--- src/rtl/top_module_sync.sv ---
// Smart-home controller: 4-bit code lock, lamp compensation, climate control.
// Ports: clk, rst_n (async low), PA/light/TEMP in; Lock_out, light_out,
//        fan_out, FAN, AC, WIND out (all registered).
// Optional: define SMART_LOCKOUT_EN to add wrong-try counting and penalty.
module top_module_sync #(
    parameter logic [3:0] PASSWORD       = 4'b0010,
    parameter int         AC_ON          = 10,
    parameter int         AC_HYST        = 2,
    parameter int         MAX_TRIES      = 3,
    parameter int         LOCKOUT_CYCLES = 16
) (
    input  logic       clk,
    input  logic       rst_n,
    input  logic [3:0] PA,
    input  logic [3:0] light,
    input  logic [3:0] TEMP,
    output logic       Lock_out,
    output logic [3:0] light_out,
    output logic [3:0] fan_out,
    output logic       FAN,
    output logic       AC,
    output logic       WIND
);

    localparam logic [3:0] AC_ON_C  = 4'(AC_ON);
    localparam logic [3:0] AC_OFF_C = 4'(AC_ON - AC_HYST);

    logic       w_penalty;
    logic       w_unlock;
    logic       w_ac_next;
    logic       r_ac_state;
    logic [3:0] w_fan_out;
    logic       w_fan;
    logic       w_wind;

`ifdef SMART_LOCKOUT_EN
    localparam int TW = $clog2(MAX_TRIES + 1);
    localparam int CW = $clog2(LOCKOUT_CYCLES + 1);
    localparam logic [TW-1:0] TRY_MAX  = TW'(MAX_TRIES);
    localparam logic [TW-1:0] TRY_LAST = TW'(MAX_TRIES - 1);
    localparam logic [CW-1:0] PEN_LEN  = CW'(LOCKOUT_CYCLES);
    localparam logic [CW-1:0] PEN_ONE  = CW'(1);

    logic [3:0]    r_pa_prev;
    logic [TW-1:0] r_tries;
    logic [CW-1:0] r_pen_cnt;
    logic          w_attempt;

    assign w_penalty = (r_pen_cnt != '0);
    // An attempt is a fresh, non-idle code.
    assign w_attempt = (PA != 4'd0) && (PA != r_pa_prev);

    always_ff @(posedge clk or negedge rst_n) begin
        if (!rst_n) begin
            r_pa_prev <= 4'd0;
            r_tries   <= '0;
            r_pen_cnt <= '0;
        end else begin
            r_pa_prev <= PA;
            if (w_penalty) begin
                // Entries during the penalty are ignored.
                r_pen_cnt <= r_pen_cnt - PEN_ONE;
                if (r_pen_cnt == PEN_ONE) begin
                    r_tries <= '0;
                end
            end else if (w_attempt) begin
                if (PA == PASSWORD) begin
                    r_tries <= '0;
                end else if (r_tries == TRY_LAST) begin
                    r_tries   <= TRY_MAX;
                    r_pen_cnt <= PEN_LEN;
                end else begin
                    r_tries <= r_tries + 1'b1;
                end
            end
        end
    end
`else
    assign w_penalty = 1'b0;
`endif

    assign w_unlock = (PA == PASSWORD) && !w_penalty;

    // AC hysteresis only evolves while someone is home.
    always_comb begin
        w_ac_next = r_ac_state;
        if (w_unlock) begin
            if (TEMP >= AC_ON_C) begin
                w_ac_next = 1'b1;
            end else if (TEMP <= AC_OFF_C) begin
                w_ac_next = 1'b0;
            end
        end
    end

    always_comb begin
        w_fan_out = 4'd0;
        w_fan     = 1'b0;
        w_wind    = 1'b0;
        if (TEMP >= AC_ON_C) begin
            w_fan     = 1'b1;
            w_fan_out = 4'hF;
        end else if (TEMP >= 4'd5) begin
            w_fan     = 1'b1;
            w_fan_out = TEMP - 4'd4;
        end else begin
            // Never open the window against a running AC.
            w_wind = !w_ac_next;
        end
    end

    always_ff @(posedge clk or negedge rst_n) begin
        if (!rst_n) begin
            r_ac_state <= 1'b0;
            Lock_out   <= 1'b0;
            light_out  <= 4'd0;
            fan_out    <= 4'd0;
            FAN        <= 1'b0;
            AC         <= 1'b0;
            WIND       <= 1'b0;
        end else begin
            r_ac_state <= w_ac_next;
            Lock_out   <= w_unlock;
            if (w_unlock) begin
                light_out <= 4'hF - light;
                fan_out   <= w_fan_out;
                FAN       <= w_fan;
                AC        <= w_ac_next;
                WIND      <= w_wind;
            end else begin
                light_out <= 4'd0;
                fan_out   <= 4'd0;
                FAN       <= 1'b0;
                AC        <= 1'b0;
                WIND      <= 1'b0;
            end
        end
    end

endmodule

--- config.mk ---
export PLATFORM = asap7
export DESIGN_NAME = top_module_sync
export DESIGN_NICKNAME = d
export VERILOG_FILES = /design/src/rtl/top_module_sync.sv
export SDC_FILE = /design/constraint.sdc
export NUM_CORES = 1
export LEC_CHECK = 0
export BUFFER_PORTS_ARGS = -buffer_cell BUFx2_ASAP7_75t_R
export CORE_AREA = 2 2 6.1 6.3
export CORNER = TC
export CTS_CLUSTER_SIZE = 12
export DETAILED_ROUTE_END_ITERATION = 10
export DIE_AREA = 0 0 8.1 8.3
export PLACE_DENSITY = 0.8
export SYNTH_ARGS = -nofsm -noshare
export SYNTH_HDL_FRONTEND = slang
export SYNTH_SLANG_ARGS = --single-unit
--- constraint.sdc ---
# times in ps, capacitances in fF
create_clock -name clk -period 265 [get_ports clk]
set_input_delay 13.25 -clock clk [delete_from_list [all_inputs] [get_ports clk]]
set_output_delay 13.25 -clock clk [all_outputs]
set_load 1 [all_outputs]
# Yosys cells after proc, flatten, opt, wreduce, memory -nomap -nowiden
# Cells that the tools add are included.
[totals] regBits=13 inputBits=14 wordCells=28
[op_classes] addsub=2 n_lt_le_gt_ge=3 eq_ne=1 mux=14 n_reduce_logical=1
[op_table] operator="4-bit two-way mux" n=4
[op_table] operator="1-bit two-way mux" n=10
[op_table] operator="4-bit by 2-bit equality test with 1-bit output, second input constant" n=1
[op_table] operator="4-bit by 3-bit greater-or-equal comparator with 1-bit output, second input constant" n=1
[op_table] operator="4-bit greater-or-equal comparator, second input constant" n=1
[op_table] operator="4-bit less-or-equal comparator, second input constant" n=1
[op_table] operator="4-bit by 3-bit subtractor with 4-bit output, second input constant" n=1
[op_table] operator="4-bit subtractor, first input constant" n=1
[op_table] operator="1-bit logical NOT" n=1

# Longest topological paths before layout
# Gate-level depths: netlist of run 1.
[depth] word_depth=8 ltp_mapped=5 mapped_depth_nobuf=4

# Worst setup path before layout of run 1
# OpenSTA, ideal clock, no wires.
[synth_path] path_type="input to register" startpoint="input PA[1]" endpoint="register fan_out[0]" setup_ps=19.6 t_arrival_ps=118.1 required_ps=245.4 path_slack_ps=127.3 cell_stages=5 n_path_buf=1 cell_sequence="INVx1 > OR4x1 > BUFx6f > INVx4 > OA211x2"
[synth_between] elab_chain_len=2
[synth_lines] item="from (decl)" line="14" rtl="input logic [3:0] PA,"
[synth_lines] item="4-bit by 2-bit equality test with 1-bit output" line="82" rtl="assign w_unlock = (PA == PASSWORD) && !w_penalty;"
[synth_lines] item="net w_unlock" line="29" rtl="logic w_unlock;"
[synth_lines] item="4-bit two-way mux" line="124" rtl="if (w_unlock) begin"
[synth_lines] item="to (signal assigned)" line="126" rtl="fan_out <= w_fan_out;"
[synth_lines] item="to (decl)" line="19" rtl="output logic [3:0] fan_out,"
# The timed path passes the listed nets, and every way through them passes these cells.

# Worst setup path after layout of run 1
[layout_path] startpoint="register light_out[0]" endpoint="output light_out[0]"
[layout_lines] item="from (decl)" line="18" rtl="output logic [3:0] light_out,"
[layout_lines] item="from (signal assigned)" line="125" rtl="light_out <= 4'hF - light;"
# No word-level cell between the ends.

==> flow_summary.json, run 1 <==
{
  "status": "complete, no violations",
  "worst_slew_pin_slew_ps": 74.7,
  "dr.pass1.iters": 2,
  "netlist.area_leader.share_pct": 62.0,
  "finalCriticalPeriod_ps": 143,
  "fin_crit_sh_pct": 53.8,
  "start_util_pct": 49.1,
  "clkSinkCount": 13,
  "port-buffer-count": 25,
  "numCtsBuffers": 3,
  "finClkSkew_ps": 2.88,
  "syn_to_final_growth_pct": 50.6,
  "switchingPower_uw": 26.0,
  "cts-root-buf": "BUFx2",
  "drive_gt1_share_pct": 48.0,
  "p_comb_share_pct": 19.4,
  "avgSynthCellArea_sq_um": 0.153,
  "ant_nets": 0,
  "worstPathArrival_ps": 129,
  "netlist_area_sq_um": 7.95,
  "die_h_microns": 8.30,
  "fill_cells": 101,
  "setup_tns_ps": 0,
  "yosysTopAreaCell": "DFFASRHQNx1",
  "final_max_slew_viol_count": 0,
  "routed_wl_microns": 149,
  "clk_pin_slew_worst_paths_ps": 22,
  "max_freq_ghz": 7.01,
  "cp_max_fo": 1,
  "reg2reg_to": "AC",
  "m3_length_microns": 60,
  "hold_path_class": "input port to asynchronous set/reset pin",
  "grt_use_total_pct": 2.97,
  "final_hold_viol_count": 0,
  "required_ps": 252,
  "clkPwrFrac_pct": 38.0,
  "crit_type": "flop to output port",
  "setup_viol": 0,
  "p_leak_uw": 0.00785,
  "critPathLaunchType": "flop",
  "p_int_uw": 59.8,
  "ys.warnings.count": 1,
  "setup.worst_path.end_class": "output port",
  "synth_cell_types": 15,
  "wl_m4_microns": 17,
  "gr-total-overflow": 0,
  "grt_max_degree": 14,
  "core_sq_um": 16.2,
  "grt_pass1_vias": 571,
  "p_seq_share_pct": 42.6,
  "r2r_cells": 3,
  "num_io_pins": 26,
  "grt_pass1_wl_microns": 250,
  "clock_latency_ps": 41,
  "htreeDepth": 1,
  "cts_tree": "done",
  "dr.first_iter.drc_count": 13,
  "ys_ff_latch": 13,
  "place.gp.congestion": 0.481,
  "viasPerCell": 4.28,
  "regToRegSetupSlack_ps": 133,
  "dieArea_sq_um": 67.2,
  "power_uw": 85.8,
  "via_count": 565,
  "drt-wirelength-per-cell_microns": 1.13,
  "register_area_sq_um": 4.93,
  "clockBufferDepth": 2,
  "netSwitchingFraction_pct": 30.3,
  "ys_seq_area_share_pct": 62.0,
  "p_per_area_nw_per_um2": 7170,
  "diodes": 0,
  "slew_headroom_pct": 76.7,
  "r2r_start": "r_ac_state",
  "ir_worst_vdd_mv": 1.86,
  "multi_input_area_sq_um": 1.98,
  "dp_hpwl_microns": 127,
  "placementRows": 15,
  "rsz0062_at_grt": "false",
  "syn-instance-count": 52,
  "drv_cap": 0,
  "die_w_microns": 8.10,
  "routedLengthm2_microns": 49,
  "final_net_count": 117,
  "ys_top_cells_by_area": "DFFASRHQNx1 (62%), INVx1 (7.7%), NOR2x1 (5.5%), AND2x2 (4.4%), BUFx6f (3.7%)",
  "drc_errors": 0
}
## cell usage after synthesis
cell type	number
AND2x2	4
AND3x1	2
AO21x1	3
AO32x1	1
BUFx6f	2
DFFASRHQNx1	13
INVx1	14
INVx4	1
MAJx2	1
NOR2x1	5
OA211x2	1
OR2x2	2
OR4x1	1
OR5x1	1
TIEHIx1	1
## worst max path at each step
| stage | start | end | slack (ps) | depth (start not counted) |
|---|---|---|---|---|
| 2_1_floorplan | PA[1] | fan_out[0] | 127 | 5 |
| 3_3_place_gp | PA[1] | r_ac_state | 94 | 5 |
| 3_5_place_dp | PA[1] | r_ac_state | 90 | 5 |
| 4_1_cts | light_out[0] | light_out[0] | 122 | 2 |
| 5_1_grt | light_out[3] | light_out[3] | 115 | 2 |
| 6_report | light_out[0] | light_out[0] | 122 | 2 |
## critical path, cell delays in order, from the launching register on
cell and delay [ps]:
DFFASRHQNx1 58, INVx1 11, BUFx2 19
## cell type report
cell class | count | share of cell area (%)
clock buffers | 4 | 2.44
repair buffers | 36 | 21.9
inverters | 15 | 5.85
multi-input cells | 21 | 16.6
well taps | 30 | 7.31
flip-flops and latches | 13 | 41.2
tie cells | 13 | 4.75
## power groups by stage
stage	clock (uW)	combinational [uW]	sequential, uW
2_1_floorplan	0	8.21	37.6
3_3_place_gp	0	13.8	37.6
3_5_place_dp	0	14.0	37.7
6_report	32.6	16.6	36.6
4_1_cts	32.6	16.6	36.6
5_1_grt	34.9	17.7	36.6
## flip-flops by register name, summed over array words and instances (netlist names)
name and cells:
FAN 1, WIND 1, r_ac_state 1, light_out 4
Lock_out 1, AC 1, fan_out 4
## placed cells by master (no fill, tap or decap)
master and count:
NOR2x1 5, BUFx2 40, AND3x1 2, AO21x1 3, AO32x1 1, MAJx2 1, OR5x1 1, OA211x2 1
INVx4 1, OR4x1 1, AND2x2 4, OR2x2 2, INVx1 14, DFFASRHQNx1 13, TIEHIx1 13
## timing repair
item | CTS | global route
endpoints found under the setup margin | 0 | 0
hold buffers | 11 | 0
endpoints found under the hold margin | 19 | 0
setup buffers | 0 | 0
resized for setup | 0 | 0
## metrics by stage
step | hold slack [ps] | std cells | setup slack [ps] | utilization (%) | instance area [sq um]
final | 0.346 | 132 | 122 | 74.0 | 12.0
after global routing | 0.879 | 132 | 115 | 74.0 | 12.0
after CTS | 1.81 | 132 | 122 | 74.0 | 12.0
after detailed placement | 18.9 | 117 | 90.2 | 67.2 | 10.9
after global placement | 18.4 | 117 | 93.9 | 67.2 | 10.9
after floorplan | -7.91 | 64 | 127 | - | 8.47
## per-layer routing
| layer | global-route usage [%] | vias up | share of wire, % |
|---|---|---|---|
| M1 | - | 240 | - |
| M2 | 5.20 | 268 | 33 |
| M3 | 4.97 | 41 | 40 |
| M4 | 1.50 | 16 | 11 |
| M5 | 3.30 | 0 | 14 |
| M6 | 0 | 0 | 0 |
| M7 | 0 | - | 0 |
## logic make-up (layout without fill, tap and decap cells)
group / after synthesis / count (layout) / synth area share [%]
AO/OA/AOI/OAI: 5 / 5 / 6.24
flip-flops: 13 / 13 / 62.0
buffers and inverters: 17 / 55 / 12.5
adder cells (fa/ha/maj): 1 / 1 / 1.65
other: 1 / 13 / 0.550
AND/OR/NAND/NOR: 15 / 15 / 17.1
Power figures use the tool's default switching activity.
==> run 2: changes to the inputs <==
CORE_AREA = not set   (was 2 2 6.1 6.3)
CORE_MARGIN = 2   (was not set)
CORE_UTILIZATION = 46   (was not set)
DIE_AREA = not set   (was 0 0 8.1 8.3)
PLACE_DENSITY = 0.77   (was 0.8)
clock period = 140 ps   (was 265 ps; I/O delays follow)
==> flow_summary.json, run 2 (synthesized netlist as in run 1, its figures left out) <==
{
  "max_freq_ghz": 7.32,
  "drive_gt1_share_pct": 50.9,
  "gr-total-overflow": 0,
  "cts_setup_buffers": 0,
  "ir_worst_vdd_mv": 3.99,
  "cts-root-buf": "BUFx2",
  "place.gp.congestion": 0.488,
  "routedLengthm2_microns": 57,
  "drv_cap": 0,
  "grt_pass1_vias": 601,
  "layout_commonest_cell": "BUFx2",
  "slew_headroom_pct": 83.1,
  "cts_tree": "done",
  "multi_input_area_sq_um": 1.98,
  "diodes": 0,
  "placementRows": 14,
  "drt-wirelength-per-cell_microns": 1.16,
  "grt_use_total_pct": 3.18,
  "htreeDepth": 1,
  "final_hold_viol_count": 0,
  "status": "complete, no violations",
  "clockBufferDepth": 2,
  "setup.worst_path.end_class": "output port",
  "fill_cells": 78,
  "ant_nets": 0,
  "drc_errors": 0,
  "wl_m4_microns": 19,
  "grt_pass1_wl_microns": 273,
  "finalCriticalPeriod_ps": 137,
  "p_per_area_nw_per_um2": 13300,
  "cp_max_fo": 1,
  "dieArea_sq_um": 66.5,
  "fin_crit_sh_pct": 97.6,
  "mostFrequentLayoutCells": "BUFx2 (36), INVx1 (14), DFFASRHQNx1 (13), TIEHIx1 (13), BUFx3 (10)",
  "dp_cells": 117,
  "final_cells": 136,
  "reg_top3": "fan_out x4, light_out x4",
  "hold_slack_ps": 3.44,
  "grt_max_degree": 14,
  "worstPathArrival_ps": 130,
  "core_sq_um": 15.5,
  "hold_path_class": "input port to flop",
  "start_util_pct": 51.2,
  "setup_viol": 0,
  "num_io_pins": 26,
  "port-buffer-count": 25,
  "final_net_count": 123,
  "finClkSkew_ps": 0.165,
  "via_count": 600,
  "dp_hpwl_microns": 119,
  "required_ps": 133,
  "syn_to_final_growth_pct": 57.3,
  "die_h_microns": 8.16,
  "clk_pin_slew_worst_paths_ps": 22,
  "clkSinkCount": 13,
  "worst_slew_pin_slew_ps": 54.1,
  "p_leak_uw": 0.00897,
  "register_area_sq_um": 4.93,
  "dr.pass1.iters": 4,
  "routed_wl_microns": 158,
  "crit_type": "flop to output port",
  "rsz0062_at_grt": "true",
  "numCtsBuffers": 3,
  "m3_length_microns": 64,
  "critPathLaunchType": "flop",
  "viasPerCell": 4.41,
  "final_max_slew_viol_count": 0,
  "dr.first_iter.drc_count": 33,
  "clock_latency_ps": 41,
  "die_w_microns": 8.16
}
## run 2: final cells by class
| class | instances | share of cell area (%) |
|---|---|---|
| Sequential cell | 13 | 39.4 |
| Inverter | 15 | 5.60 |
| Multi-Input combinational cell | 21 | 15.9 |
| Tie cell | 13 | 4.55 |
| Timing Repair Buffer | 42 | 25.7 |
| Tap cell | 28 | 6.53 |
| Clock buffer | 4 | 2.33 |
## run 2: worst paths after layout
check,end,slack [ps],from,depth (start not counted)
max,light_out[0],3,light_out[0],2
min,light_out[2],3,light[2],4
max reg2reg,AC,10,r_ac_state,3
min reg2reg,r_ac_state,68,r_ac_state,2
max in group asynchronous,light_out[0],110,rst_n,4
min in group asynchronous,Lock_out,11,rst_n,4
## run 2: stage by stage
| stage | utilization (%) | TNS, ps | instance area, sq um | power (uW) | setup WS [ps] |
|---|---|---|---|---|---|
| floorplan | - | 0 | 8.47 | 86.7 | 8.56 |
| global placement | 70.9 | -5.46 | 11.0 | 98.2 | -1.79 |
| detailed placement | 70.9 | -11.9 | 11.0 | 98.5 | -2.75 |
| CTS | 79.8 | 0 | 12.4 | 166 | 3.28 |
| global route | 80.5 | -6.47 | 12.5 | 173 | -4.09 |
| finish | 80.5 | 0 | 12.5 | 166 | 3.30 |
## run 2: what timing repair did
action                                 4_1_cts  5_1_grt
gates resized for setup                      0        8
setup endpoints to repair                    0        8
hold buffers                                15        0
endpoints found under the hold margin       20        0
## run 2: power breakdown
group / switching [uW] / total (uW) / internal (uW)
registers: 0.916 / 69.2 / 68.3
clock network: 33.4 / 62.4 / 29.0
logic: 16.2 / 34.6 / 18.4
total: 50.5 / 166 / 116
## run 2: worst max-delay path: stages, from the launching register on
cell and delay (ps):
DFFASRHQNx1 59, INVx1 12, BUFx3 18
## run 2: layer usage
layer,vias up,part of all wire [%],global-route usage (%)
M1,252,-,-
M2,301,36,6.00
M3,36,41,5.12
M4,11,12,1.71
M5,0,10,3.15
M6,0,0,0
M7,-,0,0
==> run 3: changes to the inputs <==
CORE_AREA = 2 2 6.1 6.3   (was not set)
CORE_MARGIN = not set   (was 2)
CORE_UTILIZATION = not set   (was 46)
DIE_AREA = 0 0 8.1 8.3   (was not set)
PLACE_DENSITY = 0.8   (was 0.77)
RECOVER_POWER = 25   (was not set)
clock period = 170 ps   (was 140 ps; I/O delays follow)
==> flow_summary.json, run 3 (synthesized netlist as in run 1, its figures left out) <==
{
  "status": "complete, no violations",
  "setup_viol": 0,
  "num_io_pins": 26,
  "hold_path_class": "input port to flop",
  "grt_max_degree": 14,
  "mostFrequentLayoutCells": "BUFx2 (43), INVx1 (14), DFFASRHQNx1 (13), TIEHIx1 (13), NOR2x1 (5)",
  "start_util_pct": 49.1,
  "clock_latency_ps": 41,
  "drv_cap": 0,
  "setup.worst_path.end_class": "output port",
  "reg_top3": "fan_out x4, light_out x4",
  "multi_input_area_sq_um": 1.98,
  "gr-total-overflow": 0,
  "drive_gt1_share_pct": 50.5,
  "placementRows": 15,
  "ctsResizeCount": 0,
  "dr.first_iter.drc_count": 17,
  "critPathMaxStageDelay_ps": 60,
  "drt-wirelength-per-cell_microns": 1.18,
  "crit_chain": "INVx1 > BUFx2",
  "cpMaxStageDelayCell": "DFFASRHQNx1",
  "die_w_microns": 8.10,
  "setup_tns_ps": 0,
  "final_max_slew_viol_count": 0,
  "final_hold_viol_count": 0,
  "fill_cells": 94,
  "clk_pin_slew_worst_paths_ps": 23,
  "routed_wl_microns": 162,
  "grt_pass1_vias": 635,
  "cts_setup_buffers": 0,
  "numCtsBuffers": 3,
  "power_uw": 136,
  "worstPathArrival_ps": 131,
  "rsz0062_at_grt": "false",
  "ant_nets": 0,
  "place.gp.congestion": 0.477,
  "fin_crit_sh_pct": 82.2,
  "max_freq_ghz": 7.15,
  "dp_hpwl_microns": 135,
  "clockBufferDepth": 2,
  "finalCriticalPeriod_ps": 140,
  "crit_type": "flop to output port",
  "port-buffer-count": 25,
  "cts_tree": "done",
  "dieArea_sq_um": 67.2,
  "cts-root-buf": "BUFx2",
  "layout_commonest_cell": "BUFx2",
  "core_sq_um": 16.2,
  "syn_to_final_growth_pct": 55.6,
  "viasPerCell": 4.42,
  "clkSinkCount": 13,
  "utilization_pct": 76.4,
  "grt_use_total_pct": 3.22,
  "htreeDepth": 1,
  "grt_pass1_wl_microns": 268,
  "crit_buf_inv": 2,
  "finClkSkew_ps": 0.405,
  "diodes": 0,
  "p_per_area_nw_per_um2": 11000,
  "register_area_sq_um": 4.93,
  "dr.pass1.iters": 2,
  "required_ps": 162,
  "via_count": 606,
  "cp_max_fo": 1,
  "critPathLaunchType": "flop",
  "slew_headroom_pct": 83.0,
  "die_h_microns": 8.30,
  "worst_slew_pin_slew_ps": 54.5,
  "ir_worst_vdd_mv": 3.60,
  "drc_errors": 0,
  "final_net_count": 122,
  "cp_top_family": "flip-flops",
  "p_leak_uw": 0.00840
}
## run 3: cell types whose count changed in the layout (fill, tap and decap cells not counted)
| cell | change |
|---|---|
| BUFx2 | +7 |
| BUFx3 | -8 |
## run 3: area by class of cell
cell class,instances,area share [%]
well taps,30,7.08
inverters,15,5.66
multi-input cells,21,16.0
flip-flops and latches,13,39.9
repair buffers,41,24.4
clock buffers,4,2.36
tie cells,13,4.60
## run 3: worst min-delay path: cells and delay by family
family	cells	cell delay [ps]
buf+inv	1	18
compound gates	1	21
simple gates	1	10
## run 3: path summary, 6_finish.rpt
kind | start | endpoint | slack (ps) | cells past startpoint
min | TEMP[2] | WIND | 0.7 | 3
max | WIND | WIND | 30 | 2
max in group asynchronous | rst_n | light_out[1] | 139 | 4
min in group asynchronous | rst_n | FAN | 12 | 4
min reg2reg | r_ac_state | r_ac_state | 69 | 2
max reg2reg | r_ac_state | AC | 40 | 3
## run 3: repair_timing
action                                 CTS  global route
hold buffers                            14             0
setup endpoints to repair                0             0
endpoints found under the hold margin   19             0
## run 3: power breakdown
part / internal, uW / leakage [uW] / switching [uW]
Combinational: 14.6 / 0.00624 / 13.2
Clock: 23.9 / 0.000273 / 27.7
Sequential: 56.2 / 0.00188 / 0.826
Total: 94.6 / 0.00840 / 41.7
## run 3: metal layers
metal  up-vias  track usage (%)  routed length, microns  share of wire [%]
M1         250                -                       -                  -
M2         303             5.25                      49                 30
M3          38             6.08                      72                 44
M4          15             1.02                      15                9.3
M5           0             3.73                      24                 15
M6           0                0                       0                  0
M7           -                0                       0                  0
## run 3: stage by stage
| stage | instances | instance area, sq um | hold WS, ps | setup slack [ps] |
|---|---|---|---|---|
| floorplan | 64 | 8.47 | -12.7 | 37.1 |
| global placement | 119 | 11.1 | 13.7 | 26.6 |
| detailed placement | 119 | 11.1 | 14.4 | 24.6 |
| CTS | 137 | 12.4 | 0.473 | 28.9 |
| global route | 137 | 12.4 | 0.746 | 25.3 |
| finish | 137 | 12.4 | 0.712 | 30.2 |
